<file path="config.mk">
export PLATFORM = asap7
export DESIGN_NAME = alu_flag_gen_flat
export DESIGN_NICKNAME = d
export VERILOG_FILES = /design/src/rtl/alu_pkg.sv /design/src/rtl/alu_flag_gen_if.sv /design/src/rtl/alu_mul_seq.sv /design/src/rtl/alu_flag_gen.sv /design/src/flat_wrapper.sv
export SDC_FILE = /design/constraint.sdc
export NUM_CORES = 1
export LEC_CHECK = 0
export ABC_AREA = 1
export BUFFER_PORTS_ARGS = -buffer_cell BUFx4_ASAP7_75t_R
export CAP_MARGIN = 0
export CORE_ASPECT_RATIO = 0.6
export CORE_MARGIN = 1.5
export CORE_UTILIZATION = 47
export CORNER = TC
export CTS_CLUSTER_DIAMETER = 15
export CTS_CLUSTER_SIZE = 12
export DETAILED_ROUTE_END_ITERATION = 8
export PLACE_DENSITY = 0.68
export SYNTH_ARGS = -nofsm -noshare
export SYNTH_HDL_FRONTEND = slang
export SYNTH_SLANG_ARGS = --single-unit
</file>
<file path="constraint.sdc">
# times in ps, capacitances in fF
create_clock -name CLK -period 1330 [get_ports CLK]
set_input_delay 66.5 -clock CLK [delete_from_list [all_inputs] [get_ports CLK]]
set_output_delay 66.5 -clock CLK [all_outputs]
set_load 3 [all_outputs]
</file>
<file path="src/rtl/alu_pkg.sv">
// alu_pkg: shared definitions for the ALU flag generator slice.
//   - OP_* : 4-bit ARM data-processing opcodes
//   - state_t : top-level FSM encoding
//   - nzcv_t : packed flag bundle
//   - is_test_op / is_logical_op : opcode classifiers
package alu_pkg;

  localparam logic [3:0] OP_AND = 4'h0, OP_EOR = 4'h1, OP_SUB = 4'h2, OP_RSB = 4'h3,
                         OP_ADD = 4'h4, OP_ADC = 4'h5, OP_SBC = 4'h6, OP_RSC = 4'h7,
                         OP_TST = 4'h8, OP_TEQ = 4'h9, OP_CMP = 4'hA, OP_CMN = 4'hB,
                         OP_ORR = 4'hC, OP_MOV = 4'hD, OP_BIC = 4'hE, OP_MVN = 4'hF;

  typedef enum logic [1:0] {S_IDLE, S_EXEC, S_MUL, S_DONE} state_t;

  typedef struct packed {
    logic n;
    logic z;
    logic c;
    logic v;
  } nzcv_t;

  // TST/TEQ/CMP/CMN occupy 8..11: they set flags but never write a result.
  function automatic logic is_test_op(input logic [3:0] op);
    return (op[3:2] == 2'b10);
  endfunction

  function automatic logic is_logical_op(input logic [3:0] op);
    logic r;
    case (op)
      OP_AND, OP_EOR, OP_TST, OP_TEQ, OP_ORR, OP_MOV, OP_BIC, OP_MVN: r = 1'b1;
      default: r = 1'b0;
    endcase
    return r;
  endfunction

endpackage

</file>
<file path="src/rtl/alu_flag_gen_if.sv">
// alu_flag_gen_if: request/response bundle of the ALU flag generator.
//   request : start, opcode, mul, acc, s_bit, a, b, acc_val, shifter_carry, c_in, v_in
//   response: busy, done, result, result_we, n_out, z_out, c_out, v_out, flag_we
//   master = requester side, slave = ALU side.
interface alu_flag_gen_if #(parameter int WIDTH = 32);
  logic             start;
  logic [3:0]       opcode;
  logic             mul;
  logic             acc;
  logic             s_bit;
  logic [WIDTH-1:0] a;
  logic [WIDTH-1:0] b;
  logic [WIDTH-1:0] acc_val;
  logic             shifter_carry;
  logic             c_in;
  logic             v_in;
  logic             busy;
  logic             done;
  logic [WIDTH-1:0] result;
  logic             result_we;
  logic             n_out;
  logic             z_out;
  logic             c_out;
  logic             v_out;
  logic             flag_we;

  modport master (
    output start, opcode, mul, acc, s_bit, a, b, acc_val, shifter_carry, c_in, v_in,
    input  busy, done, result, result_we, n_out, z_out, c_out, v_out, flag_we
  );

  modport slave (
    input  start, opcode, mul, acc, s_bit, a, b, acc_val, shifter_carry, c_in, v_in,
    output busy, done, result, result_we, n_out, z_out, c_out, v_out, flag_we
  );
endinterface

</file>
<file path="src/rtl/alu_mul_seq.sv">
// alu_mul_seq: iterative shift-add multiplier, one multiplier bit per cycle.
//   CLK, reset (sync, active-high)
//   start_i   : load operands (ignored while running)
//   acc_i     : preset accumulator with acc_val_i (MLA), else 0
//   mcand_i / mplier_i : multiplicand / multiplier
//   busy_o    : iterating
//   done_o    : one-cycle pulse, product_o valid (low WIDTH bits)
// Optional: ALU_MUL_EARLY_TERM_EN stops as soon as no multiplier bits remain.
module alu_mul_seq #(
  parameter int WIDTH      = 32,
  parameter int MUL_CYCLES = WIDTH
) (
  input  logic             CLK,
  input  logic             reset,
  input  logic             start_i,
  input  logic             acc_i,
  input  logic [WIDTH-1:0] mcand_i,
  input  logic [WIDTH-1:0] mplier_i,
  input  logic [WIDTH-1:0] acc_val_i,
  output logic             busy_o,
  output logic             done_o,
  output logic [WIDTH-1:0] product_o
);
  localparam int CW = $clog2(MUL_CYCLES + 1);

  logic [WIDTH-1:0] mcand_q, mcand_d, mplier_q, mplier_d, accum_q, accum_d;
  logic [CW-1:0]    cnt_q, cnt_d;
  logic             run_q, run_d, done_q, done_d, last_it;

  always_comb begin
    mcand_d  = mcand_q;
    mplier_d = mplier_q;
    accum_d  = accum_q;
    cnt_d    = cnt_q;
    run_d    = run_q;
    done_d   = 1'b0;
    last_it  = 1'b0;
    if (run_q) begin
      if (mplier_q[0]) accum_d = accum_q + mcand_q;
      mcand_d  = mcand_q << 1;
      mplier_d = mplier_q >> 1;
      cnt_d    = cnt_q + CW'(1);
      last_it  = (cnt_q == CW'(MUL_CYCLES - 1));
`ifdef ALU_MUL_EARLY_TERM_EN
      // Remaining iterations would only shift the multiplicand; product is final.
      if (mplier_d == '0) last_it = 1'b1;
`endif
      if (last_it) begin
        run_d  = 1'b0;
        done_d = 1'b1;
      end
    end else if (start_i) begin
      mcand_d  = mcand_i;
      mplier_d = mplier_i;
      accum_d  = acc_i ? acc_val_i : '0;
      cnt_d    = '0;
      run_d    = 1'b1;
    end
  end

  always_ff @(posedge CLK) begin
    if (reset) begin
      mcand_q  <= '0;
      mplier_q <= '0;
      accum_q  <= '0;
      cnt_q    <= '0;
      run_q    <= 1'b0;
      done_q   <= 1'b0;
    end else begin
      mcand_q  <= mcand_d;
      mplier_q <= mplier_d;
      accum_q  <= accum_d;
      cnt_q    <= cnt_d;
      run_q    <= run_d;
      done_q   <= done_d;
    end
  end

  assign busy_o    = run_q;
  assign done_o    = done_q;
  assign product_o = accum_q;
endmodule

</file>
<file path="src/rtl/alu_flag_gen.sv">
// alu_flag_gen: sequential ARM data-processing unit feeding the NZCV flag register.
//   CLK, reset (sync, active-high)
//   bus (alu_flag_gen_if.slave): operation request in; result, NZCV flags,
//   result_we / flag_we strobes, busy and done out.
// DP ops: done two cycles after start. MUL/MLA: via alu_mul_seq.
// Optional: ALU_MUL_EARLY_TERM_EN (in alu_mul_seq) shortens multiplies.
module alu_flag_gen
  import alu_pkg::*;
#(
  parameter int WIDTH      = 32,
  parameter int MUL_CYCLES = WIDTH
) (
  input logic          CLK,
  input logic          reset,
  alu_flag_gen_if.slave bus
);
  state_t           state_q, state_d;
  logic [3:0]       op_q, op_d;
  logic             mul_q, mul_d, s_q, s_d, sc_q, sc_d, ci_q, ci_d, vi_q, vi_d;
  logic [WIDTH-1:0] a_q, a_d, b_q, b_d, res_q, res_d;
  nzcv_t            flg_q, flg_d;

  logic             mul_start, mul_busy, mul_done;
  logic [WIDTH-1:0] mul_prod;

  // Data-processing datapath: one WIDTH+1 adder covers every arithmetic op.
  logic [WIDTH-1:0] x, y, lres, dp_res;
  logic [WIDTH:0]   sum;
  logic             cy, dp_c, dp_v;

  always_comb begin
    x    = a_q;
    y    = b_q;
    cy   = 1'b0;
    case (op_q)
      OP_SUB, OP_CMP: begin y = ~b_q; cy = 1'b1; end
      OP_RSB:         begin x = b_q; y = ~a_q; cy = 1'b1; end
      OP_ADC:         cy = ci_q;
      OP_SBC:         begin y = ~b_q; cy = ci_q; end
      OP_RSC:         begin x = b_q; y = ~a_q; cy = ci_q; end
      default:        ;
    endcase
    sum = {1'b0, x} + {1'b0, y} + {{WIDTH{1'b0}}, cy};

    case (op_q)
      OP_AND, OP_TST: lres = a_q & b_q;
      OP_EOR, OP_TEQ: lres = a_q ^ b_q;
      OP_ORR:         lres = a_q | b_q;
      OP_MOV:         lres = b_q;
      OP_BIC:         lres = a_q & ~b_q;
      OP_MVN:         lres = ~b_q;
      default:        lres = '0;
    endcase

    if (is_logical_op(op_q)) begin
      dp_res = lres;
      dp_c   = sc_q;
      dp_v   = vi_q;
    end else begin
      dp_res = sum[WIDTH-1:0];
      dp_c   = sum[WIDTH];
      dp_v   = (x[WIDTH-1] == y[WIDTH-1]) && (sum[WIDTH-1] != x[WIDTH-1]);
    end
  end

  assign mul_start = (state_q == S_IDLE) && bus.start && bus.mul && !mul_busy;

  alu_mul_seq #(.WIDTH(WIDTH), .MUL_CYCLES(MUL_CYCLES)) u_mul (
    .CLK       (CLK),
    .reset     (reset),
    .start_i   (mul_start),
    .acc_i     (bus.acc),
    .mcand_i   (bus.a),
    .mplier_i  (bus.b),
    .acc_val_i (bus.acc_val),
    .busy_o    (mul_busy),
    .done_o    (mul_done),
    .product_o (mul_prod)
  );

  always_comb begin
    state_d = state_q;
    op_d    = op_q;
    mul_d   = mul_q;
    s_d     = s_q;
    sc_d    = sc_q;
    ci_d    = ci_q;
    vi_d    = vi_q;
    a_d     = a_q;
    b_d     = b_q;
    res_d   = res_q;
    flg_d   = flg_q;
    case (state_q)
      S_IDLE: if (bus.start) begin
        op_d    = bus.opcode;
        mul_d   = bus.mul;
        s_d     = bus.s_bit;
        sc_d    = bus.shifter_carry;
        ci_d    = bus.c_in;
        vi_d    = bus.v_in;
        a_d     = bus.a;
        b_d     = bus.b;
        state_d = bus.mul ? S_MUL : S_EXEC;
      end
      S_EXEC: begin
        res_d   = dp_res;
        flg_d   = '{n: dp_res[WIDTH-1], z: (dp_res == '0), c: dp_c, v: dp_v};
        state_d = S_DONE;
      end
      S_MUL: if (mul_done) begin
        res_d   = mul_prod;
        flg_d   = '{n: mul_prod[WIDTH-1], z: (mul_prod == '0), c: ci_q, v: vi_q};
        state_d = S_DONE;
      end
      default: state_d = S_IDLE;
    endcase
  end

  always_ff @(posedge CLK) begin
    if (reset) begin
      state_q <= S_IDLE;
      op_q    <= '0;
      mul_q   <= 1'b0;
      s_q     <= 1'b0;
      sc_q    <= 1'b0;
      ci_q    <= 1'b0;
      vi_q    <= 1'b0;
      a_q     <= '0;
      b_q     <= '0;
      res_q   <= '0;
      flg_q   <= '0;
    end else begin
      state_q <= state_d;
      op_q    <= op_d;
      mul_q   <= mul_d;
      s_q     <= s_d;
      sc_q    <= sc_d;
      ci_q    <= ci_d;
      vi_q    <= vi_d;
      a_q     <= a_d;
      b_q     <= b_d;
      res_q   <= res_d;
      flg_q   <= flg_d;
    end
  end

  // Strobes decode the latched op so they line up exactly with done.
  assign bus.done      = (state_q == S_DONE);
  assign bus.busy      = (state_q == S_EXEC) || (state_q == S_MUL);
  assign bus.result_we = bus.done && (mul_q || !is_test_op(op_q));
  assign bus.flag_we   = bus.done && (s_q || (!mul_q && is_test_op(op_q)));
  assign bus.result    = res_q;
  assign bus.n_out     = flg_q.n;
  assign bus.z_out     = flg_q.z;
  assign bus.c_out     = flg_q.c;
  assign bus.v_out     = flg_q.v;
endmodule

</file>
<file path="src/flat_wrapper.sv">
// flat-port wrapper written by rule: the top's interface ports become plain ports
module alu_flag_gen_flat import alu_pkg::*;
#(
  parameter int WIDTH      = 32,
  parameter int MUL_CYCLES = WIDTH
)
  (CLK, reset, bus_start, bus_opcode, bus_mul, bus_acc, bus_s_bit, bus_a, bus_b, bus_acc_val, bus_shifter_carry, bus_c_in, bus_v_in, bus_busy, bus_done, bus_result, bus_result_we, bus_n_out, bus_z_out, bus_c_out, bus_v_out, bus_flag_we);
  alu_flag_gen_if #(.WIDTH(WIDTH)) bus_i ();
  input logic CLK;
  input logic reset;
  input wire logic [$bits(bus_i.start)-1:0] bus_start;
  input wire logic [$bits(bus_i.opcode)-1:0] bus_opcode;
  input wire logic [$bits(bus_i.mul)-1:0] bus_mul;
  input wire logic [$bits(bus_i.acc)-1:0] bus_acc;
  input wire logic [$bits(bus_i.s_bit)-1:0] bus_s_bit;
  input wire logic [$bits(bus_i.a)-1:0] bus_a;
  input wire logic [$bits(bus_i.b)-1:0] bus_b;
  input wire logic [$bits(bus_i.acc_val)-1:0] bus_acc_val;
  input wire logic [$bits(bus_i.shifter_carry)-1:0] bus_shifter_carry;
  input wire logic [$bits(bus_i.c_in)-1:0] bus_c_in;
  input wire logic [$bits(bus_i.v_in)-1:0] bus_v_in;
  output wire logic [$bits(bus_i.busy)-1:0] bus_busy;
  output wire logic [$bits(bus_i.done)-1:0] bus_done;
  output wire logic [$bits(bus_i.result)-1:0] bus_result;
  output wire logic [$bits(bus_i.result_we)-1:0] bus_result_we;
  output wire logic [$bits(bus_i.n_out)-1:0] bus_n_out;
  output wire logic [$bits(bus_i.z_out)-1:0] bus_z_out;
  output wire logic [$bits(bus_i.c_out)-1:0] bus_c_out;
  output wire logic [$bits(bus_i.v_out)-1:0] bus_v_out;
  output wire logic [$bits(bus_i.flag_we)-1:0] bus_flag_we;
  assign bus_i.start = bus_start;
  assign bus_i.opcode = bus_opcode;
  assign bus_i.mul = bus_mul;
  assign bus_i.acc = bus_acc;
  assign bus_i.s_bit = bus_s_bit;
  assign bus_i.a = bus_a;
  assign bus_i.b = bus_b;
  assign bus_i.acc_val = bus_acc_val;
  assign bus_i.shifter_carry = bus_shifter_carry;
  assign bus_i.c_in = bus_c_in;
  assign bus_i.v_in = bus_v_in;
  assign bus_busy = bus_i.busy;
  assign bus_done = bus_i.done;
  assign bus_result = bus_i.result;
  assign bus_result_we = bus_i.result_we;
  assign bus_n_out = bus_i.n_out;
  assign bus_z_out = bus_i.z_out;
  assign bus_c_out = bus_i.c_out;
  assign bus_v_out = bus_i.v_out;
  assign bus_flag_we = bus_i.flag_we;
  alu_flag_gen #(.WIDTH(WIDTH), .MUL_CYCLES(MUL_CYCLES)) u_core (.CLK(CLK), .reset(reset), .bus(bus_i));
endmodule
</file>
<file path="asap7_excerpts/config.mk">
# Excerpt of asap7/config.mk
# A value set with ?= is a default, which the design's own settings replace.
export DONT_USE_CELLS          = *x1p*_ASAP7* *xp*_ASAP7*
export DONT_USE_CELLS          += SDF* ICG*
export PLACE_DENSITY ?= 0.60
export MIN_ROUTING_LAYER       ?= M2
export MIN_CLK_ROUTING_LAYER   ?= M4
export MAX_ROUTING_LAYER       ?= M7
</file>
<file path="asap7_excerpts/tech.lef">
# Excerpt of asap7/lef/asap7_tech_1x_201209.lef
LAYER M2
  TYPE ROUTING ;
  DIRECTION HORIZONTAL ;
  WIDTH 0.018 ;
  PITCH 0.045 0.036 ;
END M2
LAYER M3
  TYPE ROUTING ;
  DIRECTION VERTICAL ;
  PITCH 0.036 ;
  WIDTH 0.018 ;
END M3
LAYER M4
  TYPE ROUTING ;
  DIRECTION HORIZONTAL ;
  PITCH 0.048 ;
  WIDTH 0.024 ;
END M4
LAYER M5
  TYPE ROUTING ;
  DIRECTION VERTICAL ;
  PITCH 0.048 ;
  WIDTH 0.024 ;
END M5
LAYER M6
  TYPE ROUTING ;
  DIRECTION HORIZONTAL ;
  PITCH 0.064 ;
  WIDTH 0.032 ;
END M6
LAYER M7
  TYPE ROUTING ;
  DIRECTION VERTICAL ;
  PITCH 0.064 ;
  WIDTH 0.032 ;
  TYPE ROUTING ;
  DIRECTION VERTICAL ;
END M7
# Excerpt of asap7/lef/asap7sc7p5t_28_R_1x_220121a.lef
SITE asap7sc7p5t
  CLASS CORE ;
  SIZE 0.054 BY 0.270 ;
END asap7sc7p5t
</file>
<file path="asap7_excerpts/setRC.tcl">
# Excerpt of asap7/setRC.tcl
# Resistance in kohm and capacitance in fF, per um of wire. Final timing uses extracted values instead.
set_layer_rc -layer M2 -resistance 4.62311E-02 -capacitance 1.84542E-01
set_layer_rc -layer M3 -resistance 3.63251E-02 -capacitance 1.53955E-01
set_layer_rc -layer M4 -resistance 2.03083E-02 -capacitance 1.89434E-01
set_layer_rc -layer M5 -resistance 1.93005E-02 -capacitance 1.71593E-01
set_layer_rc -layer M6 -resistance 1.18619E-02 -capacitance 1.76146E-01
set_layer_rc -layer M7 -resistance 1.25311E-02 -capacitance 1.47030E-01
set_wire_rc -signal -resistance 3.23151E-02 -capacitance 1.73323E-01
set_wire_rc -clock -resistance 5.13971E-02 -capacitance 1.44549E-01
</file>
<file path="asap7_excerpts/cells.lib">
/* Parts of the Liberty data used for synthesis and timing (excerpt, values as in the source). It
   holds, for a selection of cell families, the type with the most instances after synthesis of the
   first run. It also covers part of the worst setup path after layout of the first run. Delay
   tables are given for some arcs of that path, cut to the rows and columns near its slews and
   loads. Where several tables fit an arc's edges, the slowest sets its delay; tables that set no
   delay on this path are left out. Further tables are examples, with their first few index points
   only. Units and nominal conditions, the same in each file, are given once. Everything else is
   left out. */
/* asap7/lib/NLDM/asap7sc7p5t_AO_RVT_TT_nldm_211120.lib.gz */
library (asap7sc7p5t_AO_RVT_TT_nldm_211120) {
  delay_model : table_lookup;
  capacitive_load_unit (1,ff);
  leakage_power_unit : "1pW";
  time_unit : "1ps";
  voltage_unit : "1V";
  nom_temperature : 25;
  nom_voltage : 0.7;
  operating_conditions (PVT_0P7V_25C) {
    process : 1;
    temperature : 25;
    voltage : 0.7;
  }
  lu_table_template (delay_template_7x7_x1) {
    variable_1 : input_net_transition;
    variable_2 : total_output_net_capacitance;
  }
  cell (AOI21x1_ASAP7_75t_R) {
    area : 0.11664;
    pin (Y) {
      direction : output;
      function : "(!A1 * !B) + (!A2 * !B)";
      timing () {
        related_pin : "A2";
        timing_sense : negative_unate;
        timing_type : combinational;
        cell_fall (delay_template_7x7_x1) {
          index_1 ("20, 40, 80, 160");
          index_2 ("1.44, 2.88, 5.76, 11.52");
          values ( \
            "13.3614, 17.7008, 25.9404, 42.3269", \
            "16.7794, 21.8327, 30.7354, 47.1422", \
            "21.5903, 27.9274, 38.5339, 56.5924", \
            "27.8031, 36.315, 50.07, 71.9554" \
          );
        }
      }
    }
    pin (A1) {
      direction : input;
      capacitance : 1.11252;
    }
    pin (A2) {
      direction : input;
      capacitance : 0.963289;
    }
    pin (B) {
      direction : input;
      capacitance : 1.13437;
    }
  }
}
/* asap7/lib/NLDM/asap7sc7p5t_INVBUF_RVT_TT_nldm_220122.lib.gz */
library (asap7sc7p5t_INVBUF_RVT_TT_nldm_211120) {
  lu_table_template (delay_template_7x7_x1) {
    variable_1 : input_net_transition;
    variable_2 : total_output_net_capacitance;
  }
  cell (BUFx3_ASAP7_75t_R) {
    area : 0.08748;
    pin (Y) {
      direction : output;
      function : "A";
      timing () {
        related_pin : "A";
        timing_sense : positive_unate;
        timing_type : combinational;
        cell_rise (delay_template_7x7_x1) {
          index_1 ("10, 20");
          index_2 ("23.04, 46.08");
          values ( \
            "46.9681, 77.5072", \
            "50.1283, 80.6707" \
          );
        }
      }
    }
    pin (A) {
      direction : input;
      capacitance : 0.62959;
    }
  }
  cell (INVx1_ASAP7_75t_R) {
    area : 0.04374;
    leakage_power () {
      value : 51.1588;
    }
    pin (Y) {
      direction : output;
      function : "!A";
    }
    pin (A) {
      direction : input;
      capacitance : 0.619928;
    }
  }
}
/* asap7/lib/NLDM/asap7sc7p5t_OA_RVT_TT_nldm_211120.lib.gz */
library (asap7sc7p5t_OA_RVT_TT_nldm_211120) {
  lu_table_template (delay_template_7x7_x1) {
    variable_1 : input_net_transition;
    variable_2 : total_output_net_capacitance;
  }
  power_lut_template (power_template_7x7_x1) {
    variable_1 : input_transition_time;
    variable_2 : total_output_net_capacitance;
  }
  cell (OA21x2_ASAP7_75t_R) {
    area : 0.10206;
    leakage_power () {
      value : 177.822;
    }
    pin (Y) {
      direction : output;
      function : "(A1 * B) + (A2 * B)";
      internal_power () {
        related_pin : "B";
        when : "(!A1 * A2)";
        rise_power (power_template_7x7_x1) {
          index_1 ("5, 10, 20");
          index_2 ("1.44, 2.88");
          values ( \
            "0.171632, 0.179926", \
            "0.167973, 0.176017", \
            "0.163838, 0.167562" \
          );
        }
      }
    }
    pin (A1) {
      direction : input;
      capacitance : 0.554684;
    }
    pin (A2) {
      direction : input;
      capacitance : 0.584891;
    }
    pin (B) {
      direction : input;
      capacitance : 0.572654;
    }
  }
  cell (OAI21x1_ASAP7_75t_R) {
    area : 0.11664;
    pin (Y) {
      direction : output;
      function : "(!A1 * !A2) + (!B)";
      timing () {
        related_pin : "B";
        timing_sense : negative_unate;
        timing_type : combinational;
        when : "(!A1 * A2)";
        cell_rise (delay_template_7x7_x1) {
          index_1 ("20, 40");
          index_2 ("0.72, 1.44");
          values ( \
            "10.0604, 12.2765", \
            "13.3827, 16.5399" \
          );
        }
      }
    }
    pin (A1) {
      direction : input;
      capacitance : 1.1124;
    }
    pin (A2) {
      direction : input;
      capacitance : 0.952497;
    }
    pin (B) {
      direction : input;
      capacitance : 1.25069;
    }
  }
}
/* asap7/lib/NLDM/asap7sc7p5t_SIMPLE_RVT_TT_nldm_211120.lib.gz */
library (asap7sc7p5t_SIMPLE_RVT_TT_nldm_211120) {
  lu_table_template (delay_template_7x7_x1) {
    variable_1 : input_net_transition;
    variable_2 : total_output_net_capacitance;
  }
  cell (NAND2x1_ASAP7_75t_R) {
    area : 0.08748;
    leakage_power () {
      value : 91.2355;
    }
    pin (Y) {
      direction : output;
      function : "(!A) + (!B)";
      timing () {
        related_pin : "A";
        timing_sense : negative_unate;
        timing_type : combinational;
        cell_rise (delay_template_7x7_x1) {
          index_1 ("10, 20, 40");
          index_2 ("1.44, 2.88");
          values ( \
            "15.154, 20.9162", \
            "18.7545, 24.5881", \
            "25.3203, 32.1452" \
          );
        }
      }
    }
    pin (A) {
      direction : input;
      capacitance : 0.990183;
    }
    pin (B) {
      direction : input;
      capacitance : 0.990331;
    }
  }
  cell (NOR2x1_ASAP7_75t_R) {
    area : 0.08748;
    pin (Y) {
      direction : output;
      function : "(!A * !B)";
      timing () {
        related_pin : "A";
        timing_sense : negative_unate;
        timing_type : combinational;
        cell_rise (delay_template_7x7_x1) {
          index_1 ("20, 40");
          index_2 ("0.72, 1.44, 2.88");
          values ( \
            "13.4771, 16.6966, 22.4117", \
            "16.7342, 20.6124, 27.3509" \
          );
        }
      }
    }
    pin (A) {
      direction : input;
      capacitance : 1.00136;
    }
    pin (B) {
      direction : input;
      capacitance : 1.01718;
    }
  }
}
</file>
**Use of the excerpt's cells after synthesis of the first run**

Instances and area:

| cell type | number | area (um^2) |
|---|---|---|
| INVx1 | 327 | 14.303 |
| NAND2x1 | 254 | 22.220 |
| OA21x2 | 238 | 24.290 |
| NOR2x1 | 183 | 16.009 |
| OAI21x1 | 165 | 19.246 |
| AOI21x1 | 163 | 19.012 |
| BUFx3 | 5 | 0.437 |
| other types (35) | 1162 | 166.868 |
| all cells | 2497 | 282.385 |

**Cell delays on the worst setup path of the routed design of the first run**

Loads are pin plus wire capacitance. Wire resistance can move a delay away from a plain table lookup.

- Path kind: reg-to-reg
- Launch clock arrival: 93.5 ps

Arcs:

| cell type | pins | transitions | wire delay to the input (ps) | input transition (ps) | fanout | load (fF) | cell delay (ps) |
|---|---|---|---|---|---|---|---|
| DFFHQNx1 | CLK to QN | rise to rise | 0.0 | 12.3 | 18 | 25.80 | 153.4 |
| NOR2x2 | A to Y | rise to fall | 1.9 | 244.3 | 8 | 10.34 | 77.1 |
| NOR2x2 | A to Y | fall to rise | 1.2 | 92.6 | 1 | 0.70 | 18.5 |
| BUFx3 | A to Y | rise to rise | 0.1 | 19.0 | 25 | 35.61 | 60.3 |
| NOR2x2 | A to Y | rise to fall | 7.3 | 120.8 | 25 | 37.03 | 102.9 |
| AOI21x1 | A2 to Y | fall to rise | 11.2 | 162.4 | 1 | 1.64 | 37.3 |
| FAx1 | CI to CON | rise to fall | 0.1 | 43.6 | 3 | 3.63 | 43.5 |
| FAx1 | A to CON | fall to rise | 0.3 | 61.0 | 3 | 2.74 | 50.6 |
| INVx1 | A to Y | rise to fall | 0.2 | 72.4 | 1 | 1.53 | 23.1 |
| OAI21x1 | B to Y | fall to rise | 0.1 | 26.4 | 1 | 1.08 | 12.4 |
| AOI21x1 | A2 to Y | rise to fall | 0.1 | 21.8 | 3 | 3.59 | 19.8 |
| NAND3x1 | C to Y | fall to rise | 0.6 | 29.2 | 1 | 1.03 | 24.3 |
| NAND2x1 | A to Y | rise to fall | 0.0 | 25.0 | 4 | 5.13 | 24.5 |
| NAND2x1 | A to Y | fall to rise | 1.6 | 38.1 | 2 | 2.40 | 29.1 |
| NAND2x1 | A to Y | rise to fall | 0.2 | 33.0 | 1 | 1.06 | 13.7 |
| AOI21x1 | A2 to Y | fall to rise | 0.1 | 15.2 | 1 | 1.09 | 14.4 |
| AOI21x1 | A2 to Y | rise to fall | 0.1 | 49.4 | 2 | 2.21 | 20.7 |
| NOR2x1 | A to Y | fall to rise | 0.2 | 24.8 | 1 | 1.28 | 16.9 |
| NAND3x1 | C to Y | rise to fall | 0.1 | 18.8 | 1 | 1.12 | 12.9 |
| NOR2x1 | B to Y | fall to rise | 0.1 | 20.6 | 1 | 1.18 | 14.6 |
| NAND2x1 | B to Y | rise to fall | 0.1 | 17.6 | 1 | 1.08 | 11.0 |
| AOI21x1 | A2 to Y | fall to rise | 0.1 | 12.5 | 1 | 0.74 | 12.3 |

- Data arrival time: 912.8 ps
- Required time: 1403.0 ps
- Setup slack: 490.2 ps

==> metrics, run 1 <==
NumNets Final 2652; crit-path max FO 25; setup TNS 0 ps; M3 routed WL 3560 µm; placed inst area 292 µm²; M4 Track Usage GR 0.0409; # fillers 3101; IO Pins 149; Data arrival, critical path 913 ps; CP Buf/Inv Count 2; register bit total from synthesis 215; Ys Warns 1; WL/cell 2.96 µm; Synth cell types 42; status complete, but fails checks; Mapped Area 282 µm²; actual slew at the worst max-slew pin 370 ps; M2 wire length 3110 µm; # DRC 0; die span in x 34.6 µm; Rows 69; Syn Nets 2610; Final Cycle Share 0.631; Starting Density 0.480; max-cap violations 0; r2r worst-path depth 21; clk buf depth 3; M2 Usage GRT 0.308; failing checks slew limit; power density cells 2840 nW/µm²; syn_area_per_cell 0.113 µm²; Max stage delay on crit path 153 ps; post-DP HPWL 5990 µm; vias in the first global route 20180; max-slew violations 81; Crit Path Category flop to flop; worst path required time 1403 ps; GRT Residual Overflow 0; Worst Hold Class input pin to flop; Min-Delay Path Depth 3; hold buffer count at cts 7; Gate Count Post-Synth 2497; Sink Count 215; CTS tree built; RSZ-0062 raised after global routing false; Num CTS Buffers 21; fraction of the yosys area taken by sequential cells 0.222; GR peak layer M2; Leak 275 nW; Top cell by count, worst path AOI21x1; Routed Antenna Nets 0; DIE AREA 762 µm²; CP cell instances NOR2x2 -> NOR2x2 -> BUFx3 -> NOR2x2 -> AOI21x1 -> FAx1 -> FAx1 -> INVx1 -> OAI21x1 -> AOI21x1 -> NAND3x1 -> NAND2x1 -> NAND2x1 -> NAND2x1 -> AOI21x1 -> AOI21x1 -> NOR2x1 -> NAND3x1 -> NOR2x1 -> NAND2x1 -> AOI21x1; first-pass GRT wire length 11700 µm; peak supply drop 0.00125 V; Core Region 589 µm²; routed wl M4 1180 µm; Antenna Cells 0; Die Height 22.0 µm; Reg clk slew, reported paths 13 ps; Worst path depth 21; DRT iter0 DRCs 442; Total Wirelength 8040 µm; Post-CTS Setup Inserts 0; CP Launch Type flop; crit path time final 840 ps; vias per cell 8.59; # setup viols final 0; P&R area growth vs syn 6.12%; PostCTS Resize Cnt 0; grt M3 use 0.229; max_slew headroom -0.156; slowest stage cell, crit path DFFHQNx1; Fin. Hold Viols 0; Clock Skews 13.6 ps; Fmax achieved 1190 MHz; CP endpoint kind flop; clock latency on the worst-skew pair 96 ps; Worst path top cell family by delay simple AND/OR/NAND/NOR gates; largest net degree at the start of global routing 95; H-tree level count 1; Total GRT Usage 0.122; root buf cell BUFx8; Final Instance Area 300 µm²; number of buffers added on ports 148; routability cong. 0.619; share of post-route cells with drive strength above 1 0.291; WHS 6.21 ps; First-pass DRT Iterations 4; Vias 23353
synth_stat cells, drive strengths merged:
library cell    n  area share
AND2          131       0.041
AND3           43       0.013
AND4            7      0.0025
AND5            3      0.0012
AO21          213       0.066
AO22           46       0.021
AO221          38       0.020
AO32            4      0.0017
AOI21         163       0.067
AOI211         18       0.011
AOI22          28       0.014
AOI221          6      0.0043
BUF           161       0.046
DFFHQN        215        0.22
FA              4      0.0029
INV           333       0.052
NAND2         276       0.090
NAND3          53       0.030
NOR2          191       0.061
NOR3           11      0.0062
OA21          238       0.086
OA211          45       0.019
OA22            1     0.00052
OAI21         165       0.068
OAI22          17      0.0088
OR2             7      0.0022
OR3            12      0.0037
OR4             1     0.00036
OR5             1     0.00041
XNOR2           4      0.0023
XOR2           62       0.035
final timing paths:
check                                           from                                      to  slack (ps)
setup / recovery         u_core.op_q[3]$_SDFFE_PP0P_           u_core.bus.z_out$_SDFFE_PP0P_         490
hold / removal                        bus_acc_val[8]  u_core.u_mul.product_o[8]$_SDFFE_PP0P_           6
setup reg to reg         u_core.op_q[3]$_SDFFE_PP0P_           u_core.bus.z_out$_SDFFE_PP0P_         490
hold reg to reg   u_core.u_mul.cnt_q[5]$_SDFFE_PP0P_          u_core.u_mul.done_o$_SDFF_PP0_          62
flip-flops by register name (all words and copies together), names as in the netlist, 2 cells and up, named ones only:
signal                  cells
u_core.a_q                 32
u_core.b_q                 32
u_core.u_mul.mcand_q       32
u_core.u_mul.mplier_q      32
u_core.u_mul.product_o     32
u_core.bus.result          31
u_core.u_mul.cnt_q          6
u_core.op_q                 4
u_core.state_q              2
metal layers:
layer	share of wire	up-vias
M4	0.15	194
M1	-	8458
M6	0	0
M5	0.023	4
M7	0	-
M2	0.39	12876
M3	0.44	1821
report_power, final:
part           switching (mW)  leakage [nW]  internal, mW  total [mW]
combinational           0.243           217         0.166       0.409
clock                  0.0795          10.7         0.107       0.187
sequential             0.0285          48.1         0.228       0.256
kinds of logic after synthesis:
family	Yosys count	share of synthesized area
compound gates	982	0.388
xor+xnor	66	0.0375
fa+ha+maj	4	0.00289
buf+inv	494	0.0976
flops	215	0.222
simple gates	736	0.252
cell usage in the layout, fill, tap and decap left out, drive strengths merged, types with 45 or more instances in the layout:
cell type    n
DFFHQN     215
BUF        210
XOR2        62
OA211       45
NOR2       191
OAI21      165
AO22        46
AOI21      163
AND2       131
NAND3       53
AO21       213
INV        334
OA21       238
NAND2      276
area by class of cell:
type	count	area [µm²]	area share
multi-input cells	1788	192	0.641
flip-flops and latches	215	62.7	0.209
repair buffers	180	17.9	0.0598
inverters	333	14.8	0.0492
clock buffers	30	6.95	0.0232
well taps	173	5.04	0.0168
clock inverters	1	0.146	0.000487
metrics by stage:
stage / instances / util / power [mW] / setup slack, ps
floorplan: 2497 / - / 0.602 / 732
global placement: 2682 / 0.496 / 0.660 / 528
detailed placement: 2682 / 0.496 / 0.664 / 514
CTS: 2720 / 0.509 / 0.846 / 507
global route: 2720 / 0.509 / 0.874 / 471
finish: 2720 / 0.509 / 0.852 / 490
tightest hold or removal path: stages:
cell and delay [ps]:
BUFx4 22, AOI22x1 12, AOI21x1 9
No activity file was read; power rests on OpenSTA's default activity.
==> inputs of run 2 (changes only) <==
clock period = 854 ps   (was 1330 ps; I/O delays follow)
==> run 2 against run 1 <==
  * The flow now finishes without violations
  * Fmax is 16% higher
  * Clock skew is 1.8 ps lower
  * Non-clock buffer count is 152 higher
  * Clock power is 55% higher
  * Cell area is 3.7% higher
  * Combinational power is 58% higher
  * Sequential share of layout area is 0.75 points lower
  * Die area stayed put
  * Power is 56% higher
  * Hold slack worse by 3.1 ps
  * Via count is 0.79% higher
  * Register-to-register slack worse by 360 ps
  * Critical path type unchanged
  * Critical endpoint is now u_core.bus.result[28]$_SDFFE_PP0P_
  * Largest cell class unchanged
==> metrics, run 2 (synthesis gave the netlist of run 1 again) <==
setup TNS 0 ps; worst r2r dst u_core.bus.result[28]$_SDFFE_PP0P_; sw frac 0.409; Clock Skews 11.8 ps; most frequent cells in the layout 322 x INVx1, 254 x NAND2x1, 238 x OA21x2, 214 x DFFHQNx1, 212 x AO21x1; leading cell type in the layout, fill and taps excluded INVx1; # DRC 0; max-slew violations 0; Rows 69; reg2reg setup slack 128 ps; DIE AREA 762 µm²; r2r worst-path depth 20; clk buf depth 3; Sink Count 215; Antenna Cells 0; IO Pins 149; root buf cell BUFx8; CP cell instances NOR2x2 -> NAND2x2 -> BUFx10 -> NAND2x1 -> OAI21x1 -> INVx1 -> NAND2x1 -> NAND2x1 -> NOR2x1 -> INVx1 -> NOR2x1 -> NAND2x1 -> NOR2x1 -> NAND2x1 -> NAND2x1 -> AOI21x1 -> AOI21x1 -> NOR2x1 -> OR3x1 -> AOI21x1; Routed Antenna Nets 0; vias in the first global route 20771; sequential share of power 0.299; vias per cell 8.20; first-pass GRT wire length 11800 µm; Core Region 589 µm²; Vias 23537; peak supply drop 0.00210 V; max_slew headroom 0.135; hold buffer count at cts 141; max-cap violations 0; GRT Residual Overflow 0; number of buffers added on ports 148; Crit Path Category flop to flop; Final Cycle Share 0.851; placed inst area 292 µm²; crit-path max FO 71; Hold Startpoint bus_acc_val[24]; H-tree level count 1; Worst Hold Class input pin to flop; slowest stage cell, crit path NAND2x2; status completed; reg2reg start u_core.op_q[1]$_SDFFE_PP0P_; Top cell by count, worst path NAND2x1; Fin. Hold Viols 0; Net Sw Power 0.544 mW; post-DP HPWL 5980 µm; CTS tree built; Num CTS Buffers 21; NumNets Final 2804; # setup viols final 0; clock latency on the worst-skew pair 94 ps; Data arrival, critical path 797 ps; crit path time final 726 ps; actual slew at the worst max-slew pin 277 ps; Final Instance Area 311 µm²; Die Height 22.0 µm; Reg clk slew, reported paths 12 ps; PostCTS Resize Cnt 0; Max stage delay on crit path 88 ps; Clock power frac 0.217; combinational share of power 0.485; DRT iter0 DRCs 466; P&R area growth vs syn 10.1%; Post-CTS Setup Inserts 0; WL/cell 2.77 µm; Total Wirelength 7940 µm; share of post-route cells with drive strength above 1 0.331; power density cells 4290 nW/µm²; endpoint of the worst hold path u_core.u_mul.product_o[24]$_SDFFE_PP0P_; Pint 0.788 mW; die span in x 34.6 µm; First-pass DRT Iterations 4; routability cong. 0.618; Fmax achieved 1380 MHz; CP Launch Type flop; Min-Delay Path Depth 3; Starting Density 0.480; CP endpoint kind flop; RSZ-0062 raised after global routing false; worst path required time 924 ps; Leak 286 nW; largest net degree at the start of global routing 80; Total GRT Usage 0.122
==> run 2: changes by cell type in the layout (fill, tap and decap cells not counted) <==
cell / previous run / this run
BUFx10: 0 / 1
BUFx6f: 2 / 0
BUFx2: 16 / 165
BUFx3: 23 / 27
==> run 2: layer usage <==
layer | share of wire | vias up | track usage | wire [µm]
M6 | 0 | 0 | 0 | 0
M3 | 0.43 | 1752 | 0.222 | 3440
M4 | 0.14 | 197 | 0.0395 | 1120
M2 | 0.40 | 12823 | 0.312 | 3150
M1 | - | 8763 | - | -
M7 | 0 | - | 0 | 0
M5 | 0.029 | 2 | 0.0187 | 231
==> run 2: power by group through the flow <==
stage,clock [mW],sequential [mW],combinational (mW)
after floorplan,0,0.388,0.550
after global placement,0,0.405,0.620
after CTS,0.289,0.397,0.639
after detailed placement,0,0.405,0.625
after global routing,0.300,0.400,0.671
final,0.289,0.398,0.646
==> run 2: worst max path at each step <==
stage,start,cells past startpoint,slack (ps),end
final,u_core.op_q[1]$_SDFFE_PP0P_,20,128,u_core.bus.result[28]$_SDFFE_PP0P_
after detailed placement,u_core.op_q[1]$_SDFFE_PP0P_,22,152,u_core.bus.z_out$_SDFFE_PP0P_
after global routing,u_core.op_q[1]$_SDFFE_PP0P_,22,97,u_core.bus.z_out$_SDFFE_PP0P_
after floorplan,u_core.op_q[0]$_SDFFE_PP0P_,21,256,u_core.bus.z_out$_SDFFE_PP0P_
after global placement,u_core.op_q[1]$_SDFFE_PP0P_,22,161,u_core.bus.z_out$_SDFFE_PP0P_
after CTS,u_core.op_q[1]$_SDFFE_PP0P_,22,139,u_core.bus.z_out$_SDFFE_PP0P_
==> run 2: per-stage QoR <==
| stage | power (mW) | hold slack, ps | setup slack (ps) | utilization | std cells |
|---|---|---|---|---|---|
| floorplan | 0.938 | 50.5 | 256 | - | 2497 |
| global placement | 1.02 | 60.1 | 161 | 0.497 | 2685 |
| detailed placement | 1.03 | 60.2 | 152 | 0.497 | 2685 |
| CTS | 1.32 | 0.0203 | 139 | 0.526 | 2857 |
| global route | 1.37 | 0.0256 | 96.8 | 0.528 | 2872 |
| finish | 1.33 | 3.10 | 128 | 0.528 | 2872 |
==> run 2: worst max-delay path, delay by kind of cell, from the launching register on <==
| kind | cells | cell delay (ps) |
|---|---|---|
| AND/OR/NAND/NOR | 13 | 406 |
| buffers and inverters | 3 | 98 |
| flip-flops | 1 | 82 |
| AO/OA/AOI/OAI | 4 | 70 |
==> run 2: cell type report <==
class                           count  area (µm²)
Timing Repair Buffer              332        29.0
Sequential cell                   215        62.7
Multi-Input combinational cell   1788         192
Fill cell                        3038         278
Tap cell                          173        5.04
Inverter                          333        14.8
Clock inverter                      1       0.146
Clock buffer                       30        6.95
==> inputs of run 3 (changes only) <==
BUFFER_PORTS_ARGS = -buffer_cell BUFx2_ASAP7_75t_R   (was -buffer_cell BUFx4_ASAP7_75t_R)
PLACE_DENSITY = 0.67   (was 0.68)
==> run 3 against run 2 <==
  * Sequential cell count stayed put
  * Non-clock buffer count increased by 31
  * Power fell by 0.38%
  * First-iteration DRC count decreased by 18%
  * Wire length increased by 0.88%
  * Die area unchanged
==> metrics, run 3 (synthesis gave the netlist of run 1 again) <==
status completed; vias per cell 8.17; vias in the first global route 20905; Routed Antenna Nets 0; Rows 69; Antenna Cells 0; max-slew violations 0; max-cap violations 0; Vias 23726; Reg clk slew, reported paths 13 ps; DIE AREA 762 µm²; P&R area growth vs syn 9.35%; post-DP HPWL 5920 µm; actual slew at the worst max-slew pin 273 ps; worst path required time 933 ps; Leak 279 nW; most frequent cells in the layout 341 x BUFx2, 322 x INVx1, 254 x NAND2x1, 238 x OA21x2, 214 x DFFHQNx1; Data arrival, critical path 787 ps; RSZ-0062 raised after global routing false; setup TNS 0 ps; routability cong. 0.611; NumNets Final 2835; register area 62.7 µm²; leading cell type in the layout, fill and taps excluded BUFx2; M3 routed WL 3560 µm; Total GRT Usage 0.122; Num CTS Buffers 21; crit path launch u_core.op_q[1]$_SDFFE_PP0P_; Crit Path Category flop to flop; clock latency on the worst-skew pair 93 ps; crit-path max FO 21; Worst Hold Class input pin to flop; number of buffers added on ports 148; peak supply drop 0.00259 V; Starting Density 0.480; Core Region 589 µm²; M2 wire length 3120 µm; Final Cycle Share 0.828; Clock Skews 9.21 ps; # DRC 0; GRT Residual Overflow 0; First-pass DRT Iterations 4; Fin. Hold Viols 0; Sink Count 215; crit path time final 707 ps; first-pass GRT wire length 11800 µm; CP Launch Type flop; largest net degree at the start of global routing 96; Hold Startpoint bus_a[31]; root buf cell BUFx8; die span in x 34.6 µm; CP endpoint kind flop; clk buf depth 3; # setup viols final 0; # fillers 3044; WL/cell 2.76 µm; Total Wirelength 8010 µm; DRT iter0 DRCs 384; Fmax achieved 1410 MHz; H-tree level count 1; power density cells 4300 nW/µm²; area of the multi-input gates 192 µm²; reg2reg start u_core.op_q[1]$_SDFFE_PP0P_; IO Pins 149; Die Height 22.0 µm; max_slew headroom 0.147; routed wl M4 1160 µm; CTS tree built; Post-CTS Setup Inserts 0; WHS 3.04 ps; share of post-route cells with drive strength above 1 0.338
## run 3: changes by cell type in the layout (fill, tap and decap cells not counted)
cell and change:
BUFx2 +176, BUFx4 -148, BUFx3 +2, BUFx6f +2
BUFx10 -1, INVx3 -1, INVx4 +1
## run 3: final timing paths
| kind | to | depth (start not counted) | slack (ps) |
|---|---|---|---|
| setup / recovery | u_core.bus.z_out$_SDFFE_PP0P_ | 22 | 147 |
| hold / removal | u_core.a_q[31]$_SDFFE_PP0P_ | 3 | 3 |
| setup reg to reg | u_core.bus.z_out$_SDFFE_PP0P_ | 22 | 147 |
| hold reg to reg | u_core.u_mul.done_o$_SDFF_PP0_ | 1 | 62 |
## run 3: area by class of cell
class / instances / area share
timing repair buffer: 363 / 0.0875
multi-input combinational: 1788 / 0.622
clock buffer: 30 / 0.0225
clock inverter: 1 / 0.000472
tap: 173 / 0.0163
sequential: 215 / 0.203
inverter: 333 / 0.0478
## run 3: power breakdown
group	internal (mW)	switching (mW)	leakage, nW
clock network	0.167	0.124	10.7
registers	0.355	0.0442	48.1
logic	0.258	0.380	221
## run 3: worst max-delay path: stages, from the launching register on
cell      delay [ps]
DFFHQNx1          84
NOR2x2            68
NAND2x2           92
BUFx3             64
NAND2x1           17
NAND2x1           19
INVx1             25
AOI21x1           32
INVx1             16
NAND2x1           19
NOR2x1            24
NAND2x2           24
NOR2x1            17
NAND2x1           18
NAND2x2           19
INVx1             15
NAND2x1           12
AOI21x1           18
NOR3x1            21
NAND3x1           27
NOR3x1            20
NAND2x1           18
AOI21x1           10
## run 3: through the flow
stage	instance area (µm²)	instances	utilization	setup WS (ps)	total power [mW]
floorplan	282	2497	-	256	0.938
global placement	288	2688	0.490	179	1.02
detailed placement	288	2688	0.490	168	1.02
CTS	308	2897	0.524	155	1.32
global route	309	2903	0.525	120	1.36
finish	309	2903	0.525	147	1.33
## run 3: routing by layer
metal	global-route usage	share of wire	up-vias
M1	-	-	8825
M5	0.0143	0.021	0
M6	0	0	0
M3	0.228	0.44	1814
M7	0	0	-
M4	0.0418	0.14	177
M2	0.310	0.39	12910
## run 3: repair_timing
item	in CTS	in global routing
endpoints found under the hold margin	159	6
hold buffers	178	6
resized for setup	0	0
